===== config.mk =====
export PLATFORM = ihp-sg13g2
export DESIGN_NAME = argmax_classifier
export DESIGN_NICKNAME = d
export VERILOG_FILES = /design/src/rtl/argmax_classifier.sv
export SDC_FILE = /design/constraint.sdc
export NUM_CORES = 1
export LEC_CHECK = 0
export BUFFER_PORTS_ARGS = -buffer_cell sg13g2_buf_2
export CAP_MARGIN = 20
export CORE_ASPECT_RATIO = 1.75
export CORE_UTILIZATION = 50
export DETAILED_ROUTE_END_ITERATION = 7
export GPL_TIMING_DRIVEN = 0
export PLACE_DENSITY_LB_ADDON = 0.2
export RECOVER_POWER = 100
export SYNTH_ARGS = -nofsm -noshare
export SYNTH_HDL_FRONTEND = slang
export SYNTH_SLANG_ARGS = --single-unit

===== constraint.sdc =====
create_clock -name clock -period 2.2 [get_ports clock]
set_clock_uncertainty 0.15 [all_clocks]
set_input_delay 0.22 -clock clock [delete_from_list [all_inputs] [get_ports clock]]
set_output_delay 0.22 -clock clock [all_outputs]
set_load 0.02 [all_outputs]

===== src/rtl/argmax_classifier.sv =====
// Streaming argmax: captures a vector of class scores, scans one score per
// cycle and reports the winning class index, its score, a tie flag and a
// seven-segment pattern of the winning index.
module argmax_classifier #(
  parameter int unsigned NUM_CLASSES = 10,
  parameter int unsigned DATA_WIDTH  = 16,
  parameter int unsigned SIGNED      = 1,
  localparam int unsigned CLASS_W    = (NUM_CLASSES > 1) ? $clog2(NUM_CLASSES) : 1
) (
  input  logic                              clock,
  input  logic                              reset,
  input  logic                              in_valid,
  output logic                              in_ready,
  input  logic [NUM_CLASSES*DATA_WIDTH-1:0] in_data,
  output logic                              out_valid,
  input  logic                              out_ready,
  output logic [CLASS_W-1:0]                out_class,
  output logic [DATA_WIDTH-1:0]             out_max,
  output logic                              out_tie,
  output logic [6:0]                        hex
);

  localparam int unsigned IDX_W = CLASS_W + 1;
  localparam int unsigned SLOTS = 1 << CLASS_W;
  localparam int unsigned VEC_W = NUM_CLASSES * DATA_WIDTH;
  localparam logic [6:0]  HEX_RESET = 7'b1110111;

  typedef enum logic [1:0] {IDLE, SCAN, DONE} state_e;

  state_e state_q, state_d;

  logic [VEC_W-1:0]      data_q, data_d;
  logic [CLASS_W-1:0]    best_idx_q, best_idx_d;
  logic [DATA_WIDTH-1:0] best_val_q, best_val_d;
  logic                  tie_q, tie_d;
  logic [IDX_W-1:0]      idx_q, idx_d;
  logic                  in_ready_q, in_ready_d;
  logic                  out_valid_q, out_valid_d;
  logic [CLASS_W-1:0]    out_class_q, out_class_d;
  logic [DATA_WIDTH-1:0] out_max_q, out_max_d;
  logic                  out_tie_q, out_tie_d;
  logic [6:0]            hex_q, hex_d;

  logic [DATA_WIDTH-1:0] scores [SLOTS];
  logic [DATA_WIDTH-1:0] score_sel;
  logic                  score_gt;
  logic                  score_eq;

  // Active-low {g,f,e,d,c,b,a} glyph for a class index; dash beyond 15
  function automatic logic [6:0] seg7(input logic [CLASS_W-1:0] cls);
    logic [6:0] v;
    v = 7'(cls);
    case (v)
      7'd0:    seg7 = 7'b1000000;
      7'd1:    seg7 = 7'b1111001;
      7'd2:    seg7 = 7'b0100100;
      7'd3:    seg7 = 7'b0110000;
      7'd4:    seg7 = 7'b0011001;
      7'd5:    seg7 = 7'b0010010;
      7'd6:    seg7 = 7'b0000010;
      7'd7:    seg7 = 7'b1111000;
      7'd8:    seg7 = 7'b0000000;
      7'd9:    seg7 = 7'b0011000;
      7'd10:   seg7 = 7'b0001000;
      7'd11:   seg7 = 7'b0000011;
      7'd12:   seg7 = 7'b1000110;
      7'd13:   seg7 = 7'b0100001;
      7'd14:   seg7 = 7'b0000110;
      7'd15:   seg7 = 7'b0001110;
      default: seg7 = 7'b0111111;
    endcase
  endfunction

  // Unpack the captured vector; slots past NUM_CLASSES pad the index space
  for (genvar k = 0; k < SLOTS; k++) begin : g_unpack
    if (k < NUM_CLASSES) begin : g_live
      assign scores[k] = data_q[k*DATA_WIDTH +: DATA_WIDTH];
    end else begin : g_pad
      assign scores[k] = '0;
    end
  end

  assign score_sel = scores[idx_q[CLASS_W-1:0]];
  assign score_eq  = (score_sel == best_val_q);
  assign score_gt  = (SIGNED != 0) ? ($signed(score_sel) > $signed(best_val_q))
                                   : (score_sel > best_val_q);

  // State register
  always_ff @(posedge clock or negedge reset) begin
    if (!reset) state_q <= IDLE;
    else        state_q <= state_d;
  end

  // Next-state logic; idx runs one past the last class so the final compare
  // settles before DONE is entered
  always_comb begin
    state_d = state_q;
    unique case (state_q)
      IDLE:    if (in_valid) state_d = (NUM_CLASSES == 1) ? DONE : SCAN;
      SCAN:    if (idx_q == IDX_W'(NUM_CLASSES)) state_d = DONE;
      DONE:    if (out_ready) state_d = IDLE;
      default: state_d = IDLE;
    endcase
  end

  // Datapath and output next values
  always_comb begin
    data_d      = data_q;
    best_idx_d  = best_idx_q;
    best_val_d  = best_val_q;
    tie_d       = tie_q;
    idx_d       = idx_q;
    out_class_d = out_class_q;
    out_max_d   = out_max_q;
    out_tie_d   = out_tie_q;
    hex_d       = hex_q;
    in_ready_d  = (state_d == IDLE);
    out_valid_d = (state_d == DONE);
    unique case (state_q)
      IDLE: begin
        if (in_valid) begin
          data_d     = in_data;
          best_idx_d = '0;
          best_val_d = in_data[DATA_WIDTH-1:0];
          tie_d      = 1'b0;
          idx_d      = IDX_W'(1);
          if (NUM_CLASSES == 1) begin
            out_class_d = '0;
            out_max_d   = in_data[DATA_WIDTH-1:0];
            out_tie_d   = 1'b0;
            hex_d       = seg7(CLASS_W'(0));
          end
        end
      end
      SCAN: begin
        if (idx_q < IDX_W'(NUM_CLASSES)) begin
          if (score_gt) begin
            best_idx_d = idx_q[CLASS_W-1:0];
            best_val_d = score_sel;
            tie_d      = 1'b0;
          end else if (score_eq) begin
            tie_d = 1'b1;
          end
          idx_d = idx_q + IDX_W'(1);
        end else begin
          out_class_d = best_idx_q;
          out_max_d   = best_val_q;
          out_tie_d   = tie_q;
          hex_d       = seg7(best_idx_q);
          idx_d       = '0;
        end
      end
      default: ;
    endcase
  end

  // Datapath and output registers
  always_ff @(posedge clock or negedge reset) begin
    if (!reset) begin
      data_q      <= '0;
      best_idx_q  <= '0;
      best_val_q  <= '0;
      tie_q       <= 1'b0;
      idx_q       <= '0;
      in_ready_q  <= 1'b1;
      out_valid_q <= 1'b0;
      out_class_q <= '0;
      out_max_q   <= '0;
      out_tie_q   <= 1'b0;
      hex_q       <= HEX_RESET;
    end else begin
      data_q      <= data_d;
      best_idx_q  <= best_idx_d;
      best_val_q  <= best_val_d;
      tie_q       <= tie_d;
      idx_q       <= idx_d;
      in_ready_q  <= in_ready_d;
      out_valid_q <= out_valid_d;
      out_class_q <= out_class_d;
      out_max_q   <= out_max_d;
      out_tie_q   <= out_tie_d;
      hex_q       <= hex_d;
    end
  end

  assign in_ready  = in_ready_q;
  assign out_valid = out_valid_q;
  assign out_class = out_class_q;
  assign out_max   = out_max_q;
  assign out_tie   = out_tie_q;
  assign hex       = hex_q;

endmodule


### After elaboration in Yosys (flattened, before gate mapping)

Memories as Yosys holds them, arrays and structs flattened. A register that Yosys moved wholly into a read port is not among the register bits.
Index checks and enable logic that the tools add are counted.

* bits in read-only memories: 112
* bits of input ports: 164
* memories kept: 1
* register bits: 211

Memories
* (name not given): words 16, bits a word 7, rd ports 1, clocked after Yosys merged registers in 1, write ports 0, RTL line 53 `case (v)`

* mux-type cells: 23
* equal/unequal tests: 9
* add/sub/neg operators: 1
* reductions and logical operators: 9
* bitwise operators: 2
* $lt $le $gt $ge: 3

Operators by type and width (number)
* $mux 16: 5
* $bmux 16 s4: 1
* $pmux 16 s2: 1
* $eq 16x16->1: 1
* $gt 16x16->1: 1
* $mux 4: 3
* $mux 5: 2
* $pmux 5 s2: 1
* $pmux 4 s2: 1
* $reduce_and 4->1: 2
* $mux 2: 3
* $ne 2x2->1 const B: 3
* $pmux 2 s3: 1
* $reduce_and 2->1: 3
* $add 5x1->5 const B: 1
* $eq 5x4->1 const B: 1
* $ge 5x5->1 const B: 1
* $lt 5x4->1 const B: 1
* $not 4->5: 1
* $eq 2x2->1 const B: 2
* $logic_not 2->1: 2
* $mux 1: 4
* $ne 3x3->1 const B: 1
* $eq 2x1->1 const B: 1
* 4 further kinds: 4

### Depth between registers and ports, before layout

Gate-level depths: netlist (run 1).

* depth in word-level cells: 9
* gate-level depth with buffers: 15

### Worst setup path after synthesis (run 1)

Ideal clock, no wire load.

* path kind: flip-flop to flip-flop
* from: register idx_q[0]
* to: register best_idx_q[0]
* period minus slack after synthesis: 2.066 ns
* path buffers: 4
* stages on the path, launching flop included: 15
* arrival time: 1.796 ns
* required time: 1.931 ns
* path slack: 0.134 ns
* cells stage by stage: dfrbpq_1 buf_8 buf_16 buf_16 mux4_1 nand3_1 o21ai_1 a221oi_1 and4_1 nand4_1 a21o_1 nand4_1 nand3_1 buf_8 mux2_1

* word-level cells in the longest chain between the ends: 7
* elaborated cells between the ends (all ways): 12

RTL lines
* start: declaration: RTL line 36 `logic [IDX_W-1:0] idx_q, idx_d;`
* start signal: assignment: RTL line 176 `idx_q <= idx_d;`
* $not 4->5 (implied by the code): RTL line 83 `assign score_sel = scores[idx_q[CLASS_W-1:0]];`
* $bmux 16 s4: RTL line 83
* $mux 16 (implied by the code) (2 in series): RTL line 83
* $gt 16x16->1: RTL line 85 `assign score_gt = (SIGNED != 0) ? ($signed(score_sel) > $signed(best_val_q))`
* $ne 2x2->1 (no source line)
* $reduce_and 4->1 (no source line)
* end signal: assignment: RTL line 173 `best_idx_q <= best_idx_d;`
* end: declaration: RTL line 33 `logic [CLASS_W-1:0] best_idx_q, best_idx_d;`

Parallel ways exist; a longest one is shown, timed or not. The select of a mux whose other input is x is not followed.
A chain may end at the register's enable or synchronous reset.

### Final worst setup path (run 1)

* from: register idx_q[0]
* to: register best_val_q[15]

* word-level cells in the longest chain between the ends: 7
* elaborated cells between the ends (all ways): 12

RTL lines
* $not 4->5 (implied by the code): RTL line 83
* $bmux 16 s4: RTL line 83
* $mux 16 (implied by the code) (2 in series): RTL line 83
* $gt 16x16->1 or $mux 16 (tied branches): RTL line 85, 137
* $ne 2x2->1 (no source line) or $mux 16 (tied branches)
* $reduce_and 4->1 (no source line) or $pmux 16 s2 (tied branches)
* end signal: assignment: RTL line 174 `best_val_q <= best_val_d;`
* end: declaration: RTL line 34 `logic [DATA_WIDTH-1:0] best_val_q, best_val_d;`

Parallel ways exist; a longest one is shown, timed or not. The select of a mux whose other input is x is not followed.

==> results of run 1 <==
-- cell usage in the layout, fill, tap and decap left out, types with 5 or more instances in the layout --
cell type,count
dlygate4sd3_1,160
nor3_1,10
inv_1,17
a21oi_1,19
a221oi_1,10
nand3_1,16
nand2b_1,16
a22oi_1,21
and2_1,11
nand2_1,42
nor2b_1,12
mux2_2,5
buf_4,8
dfrbpq_1,215
mux2_1,252
xnor2_1,5
mux4_1,11
buf_2,181
buf_8,15
a21o_1,13
and3_1,6
buf_1,164
buf_16,42
o21ai_1,53
or2_1,6
nor2_1,39
-- through the flow --
stage               cells  util [%]  TNS [ps]
floorplan             873         -         0
global placement     1066      55.6   -206450
detailed placement   1152      57.2    -30560
CTS                  1361      69.1     -6200
global route         1379      69.5     -9720
finish               1379      69.5     -7000
-- worst max-delay path by stage --
stage / end / slack, ps / startpoint
6_report: best_val_q[15] / -350 / idx_q[0]
5_1_grt: best_val_q[3] / -460 / idx_q[0]
4_1_cts: best_val_q[10] / -320 / idx_q[0]
3_5_place_dp: best_val_q[10] / -1520 / idx_q[0]
3_3_place_gp: data_q[18] / -1030 / reset
2_1_floorplan: best_idx_q[0] / 130 / idx_q[0]
-- synth_stat cells (7+ instances only) --
library cell / number
nor2_1: 39
a221oi_1: 10
a21oi_1: 19
nand3_1: 16
a22oi_1: 21
and3_1: 7
mux4_1: 11
buf_1: 40
nor3_1: 11
a21o_1: 14
nor2b_1: 13
nand2b_1: 16
dfrbpq_1: 216
and2_1: 11
o21ai_1: 53
buf_8: 11
inv_1: 18
nand2_1: 43
mux2_1: 257
-- final cells by class --
class                           instances  area, sq um  share of cell area [%]
Sequential cell                       216        10600                    39.9
Multi-Input combinational cell        573         7990                    30.1
Timing Repair Buffer                  474         5590                    21.1
Clock buffer                           33         1390                    5.24
Buffer                                 63          846                    3.19
Inverter                               20          114                   0.431
-- worst max-delay path: stages (launching register included) --
cell	delay (ps)
dfrbpq_2	230
buf_16	100
buf_16	80
buf_16	70
buf_8	90
mux4_1	330
buf_1	100
o21ai_1	90
a221oi_1	90
and4_1	130
buf_1	100
a221oi_1	170
nand4_1	210
nand3_1	80
buf_4	110
buf_8	80
buf_1	80
mux2_1	150
-- report_power, final --
group,switching [mW],internal (mW)
combinational,3.84,5.10
clock,1.11,2.00
sequential,0.720,8.06
total,5.66,15.2
-- flip-flops by register name, indices dropped and copies added, names as in the netlist --
register	count
idx_q	4
out_max	16
best_idx_q	4
in_ready	1
data_q	160
out_class	4
out_tie	1
tie_q	1
out_valid	1
state_q	1
best_val_q	16
hex	7
-- repair_timing --
action,CTS,global route
gates resized for setup,65,11
hold buffers,160,0
endpoints found under the setup margin,30,29
hold endpoints to repair,160,0
pin swaps,16,11
setup buffers,20,22
-- routing by layer --
| metal | routed length (microns) | up-vias |
|---|---|---|
| Metal1 | - | 4325 |
| Metal2 | 27300 | 4215 |
| Metal3 | 19800 | 350 |
| Metal4 | 4170 | 3 |
| Metal5 | 23 | - |
-- logic make-up (layout without fill, tap and decap cells) --
kind of cell,count (synthesis),in the layout,synth area share [%]
buffers and inverters,84,590,4.53
flip-flops,216,216,54.5
AO/OA/AOI/OAI,117,117,6.20
AND/OR/NAND/NOR,180,180,8.05
XOR/XNOR,8,8,0.598
multiplexers,268,268,26.2
==> impl_metrics.tcl, run 1 <==
set metrics [dict create \
    status "finished, violations left" \
    violations "setup timing" \
    clkTransAtPathRegs_ps 30 \
    hold_end "data_q[6]" \
    synthCells 873 \
    worst_slack_ps -353 \
    io_pins 194 \
    taps 0 \
    synth_area_per_cell_sq_um 22.3 \
    io_buffers 193 \
    grt_pass1_vias 9069 \
    finalHoldViolations 0 \
    grt_max_degree 9 \
    use_metal2_pct 32.8 \
    area_growth_pct 36.4 \
    cts_tree "built" \
    r2r_setup_slack_ps -350 \
    ir_drop_v 0.0115 \
    endpoint_kind "flop" \
    ys_seq_elements 216 \
    grt-ovfl-total 0 \
    drt-total-wl_microns 51300 \
    hpwl_microns 39200 \
    crit_type "reg -> reg" \
    final_nets 1544 \
    min-delay-start "in_data[6]" \
    die_h_microns 296 \
    netlist.area_leader.share_pct 54.5 \
    clock_path_buffers 3 \
    r2r-start "idx_q[0]" \
    worstPathRequired_ps 2230 \
    setup_violations 21 \
    viasPerCell 6.45 \
    grt_pass1_wl_microns 73500 \
    synth_nets 1037 \
    powerDensity_nw_per_um2 785 \
    antenna_cells 0 \
    gp_congestion 0.526 \
    synth_top_area_cell "dfrbpq_1" \
    place_area_sq_um 21800 \
    cp-start-kind "flop" \
    period_minus_slack_ps 2550 \
    path_max_fanout 8 \
    vias 8893 \
    leakage_nw 999 \
    cts_buffers 32 \
    gr-usage-metal3_pct 16.7 \
    drc_errors 0 \
    final_cell_area_sq_um 26500 \
    ant_nets 0 \
    drv_fanout 0 \
    core_sq_um 38100 \
    max_slew_margin_pct 84.5 \
    drive_gt1_share_pct 19.3 \
    clock_latency_ps 300 \
    die_area_sq_um 54400 \
    max_slew.worst_pin.slew_ps 388 \
    synth_area_leaders "dfrbpq_1 (54%), mux2_1 (24%), o21ai_1 (2.5%), mux4_1 (2.2%), nand2_1 (1.6%)" \
    dr.pass1.iters 5 \
    clkSinkCount 216 \
    r2r-end "best_val_q[15]" \
    grt.total_usage_pct 12.3 \
    hold_class "in -> reg" \
    initial_core_util_pct 51.0 \
    rows 68 \
    ys_warn_count 1 \
    p_total_mw 20.8 \
    ys_seq_area_share_pct 54.5 \
    htree_levels 2 \
    whs_ps 17.6 \
    place_ws_ps -1520 \
    slew_violations 0 \
    whs_path_depth 2 \
    n_fill_cell 1554 \
    top_usage_layer "Metal2" \
    drt-wirelength-per-cell_microns 37.2 \
    grtUsagemetal4_pct 1.33 \
    drv_cap 0 \
    dr.first_iter.drc_count 724 \
    cts_root_buf "buf_8" \
    fin_crit_sh_pct 116 \
    die_w_microns 184 \
    reg2reg_depth 17 \
    synthFlopType "dfrbpq_1" \
    grt_antenna_before_repair 0 \
    arrival_ps 2580 \
    fmax_mhz 392 \
    synth_area_sq_um 19400 \
    rsz0062_at_grt "true" \
    netlist-cell-type-count 35 \
]
(Power assumes the default switching activity.)
==> inputs of run 2 (changes only) <==
==> constraint.sdc (replaced) <==
create_clock -name clock -period 2.2 [get_ports clock]
set_clock_uncertainty 0.15 [all_clocks]
set_input_delay 0.44 -clock clock [delete_from_list [all_inputs] [get_ports clock]]
set_output_delay 0.44 -clock clock [all_outputs]
set_load 0.02 [all_outputs]
==> run 2 against run 1 <==
The flow still finishes with violations (setup timing). Core utilization down 6.7 points. Sequential cell count unchanged. Register-to-register slack worse by 50 ps. Wire length down 6.2%. Largest cell class unchanged. Fmax down 1.8%. Via count down 7.8%.
==> impl_metrics.tcl, run 2 (synthesized netlist as in run 1, its figures left out) <==
set metrics [dict create \
    slew_violations 0 \
    layout_common_cells "mux2_1 (252), dfrbpq_1 (215), buf_2 (185)" \
    ir_drop_v 0.0137 \
    dr_wl_metal3_microns 19300 \
    grt_pass1_wl_microns 67800 \
    finalHoldViolations 0 \
    initial_core_util_pct 51.0 \
    die_h_microns 296 \
    cts_root_buf "buf_8" \
    powerDensity_nw_per_um2 863 \
    core_sq_um 38100 \
    crit_type "reg -> reg" \
    die_area_sq_um 54400 \
    r2r_setup_slack_ps -400 \
    viasPerCell 6.70 \
    postLayoutCoreUtil_pct 62.8 \
    holdBufCountCts 0 \
    endpoint_kind "flop" \
    gp_congestion 0.526 \
    routed-wl-metal4_microns 3360 \
    grt_antenna_before_repair 0 \
    area_growth_pct 23.3 \
    ant_nets 0 \
    drt-total-wl_microns 48100 \
    grt-ovfl-total 0 \
    hold_class "reg -> reg" \
    largest_register "data_q" \
    htree_levels 2 \
    max_slew.worst_pin.slew_ps 383 \
    io_buffers 193 \
    wl_metal2_microns 25500 \
    vias 8200 \
    setup_violations 21 \
    status "finished, violations left" \
    drt-wirelength-per-cell_microns 39.4 \
    pwr-share-seq_pct 42.4 \
    p_int_mw 15.0 \
    rows 68 \
    fin_crit_sh_pct 118 \
    max_slew_margin_pct 84.7 \
    clkPwrFrac_pct 15.0 \
    worstPathRequired_ps 2230 \
    pwr-share-comb_pct 42.6 \
    hpwl_microns 39200 \
    cp-start-kind "flop" \
    crit_chain "buf_16, buf_16, buf_16, buf_8, buf_8, buf_8, mux2_2, a22oi_1, or2_1, buf_1, nand2b_1, nor3_1, nand4_1, or3_1, nand3_1, buf_4, buf_8, buf_1, mux2_1" \
    drv_cap 0 \
    clkTransAtPathRegs_ps 30 \
    whs_ps 131 \
    io_pins 194 \
    power.switching_mw 5.62 \
    drc_errors 0 \
    grt_max_degree 9 \
    swShare_pct 27.2 \
    cts_tree "built" \
    drv_fanout 0 \
    arrival_ps 2630 \
    largest_reg_flops 160 \
    final_cell_area_sq_um 24000 \
    grt_pass1_vias 8303 \
    critPathMaxStageDelay_ps 230 \
    place_ws_ps -1520 \
    place_area_sq_um 21800 \
    path_max_fanout 8 \
    clock_path_buffers 3 \
    antenna_cells 0 \
    path_common_cell "buf_8" \
    n_fill_cell 1801 \
    p_total_mw 20.7 \
    final_nets 1388 \
    taps 0 \
    cts_buffers 32 \
    leakage_nw 1080 \
    clock_latency_ps 300 \
    fmax_mhz 385 \
    rsz0062_at_grt "true" \
    drive_gt1_share_pct 22.1 \
    clkSinkCount 216 \
    grt.total_usage_pct 11.5 \
    dr.pass1.iters 4 \
    dr.first_iter.drc_count 660 \
    period_minus_slack_ps 2600 \
    layout_commonest_cell "mux2_1" \
    die_w_microns 184 \
    worst_slack_ps -399 \
    crit_slowest_cell "dfrbpq_2" \
    violations "setup timing" \
]
[run 2: cell count changes in the layout (fill, tap and decap cells not counted)]
cell,delta
inv_2,-1
inv_1,+1
nor4_1,-1
buf_4,-1
buf_2,+4
dlygate4sd3_1,-160
nor4_2,+1
buf_8,+1
[run 2: metrics by stage]
step	TNS, ps	instances
final	-7980	1223
after global routing	-9710	1223
after CTS	-6200	1201
after detailed placement	-31750	1152
after global placement	-253970	1066
after floorplan	0	873
[run 2: cell type report]
class	instances	area (sq um)	area share, %
Buffer	63	851	3.55
Clock buffer	33	1390	5.80
Inverter	20	112	0.470
Multi-Input combinational cell	573	8000	33.4
Sequential cell	216	10600	44.2
Timing Repair Buffer	318	3010	12.6
[run 2: repair_timing]
item,in CTS,in global routing
resized for setup,65,13
pin swaps,16,15
setup buffers,20,26
endpoints found under the setup margin,30,29
[run 2: worst paths after layout]
check                                 end        start  cells after the start
min in group asynchronous      data_q[19]        reset                      2
setup / recovery           best_val_q[15]     idx_q[0]                     19
hold / removal                out_max[15]  out_max[15]                      2
hold reg to reg               out_max[15]  out_max[15]                      2
setup reg to reg           best_val_q[15]     idx_q[0]                     19
max in group asynchronous      data_q[31]        reset                      6
[run 2: metal layers]
metal / vias to the layer above / share of wire (%) / track usage [%]
Metal1: 4009 / - / -
Metal2: 3887 / 53 / 29.9
Metal3: 304 / 40 / 16.3
Metal4: 0 / 7.0 / 1.26
Metal5: - / 0 / 0
[run 2: power by group through the flow]
stage	registers (mW)	logic, mW	clock network, mW
final	8.75	8.81	3.11
after floorplan	8.62	5.51	0
after detailed placement	8.78	7.59	0
after CTS	8.76	8.53	3.11
after global routing	8.90	9.34	3.24
after global placement	8.79	7.27	0
[run 2: critical path: cells and delay by family, from the launching register on]
| kind | cells | cell delay, ps |
|---|---|---|
| compound gates | 1 | 110 |
| buf+inv | 10 | 880 |
| flops | 1 | 230 |
| mux | 2 | 360 |
| simple gates | 6 | 740 |
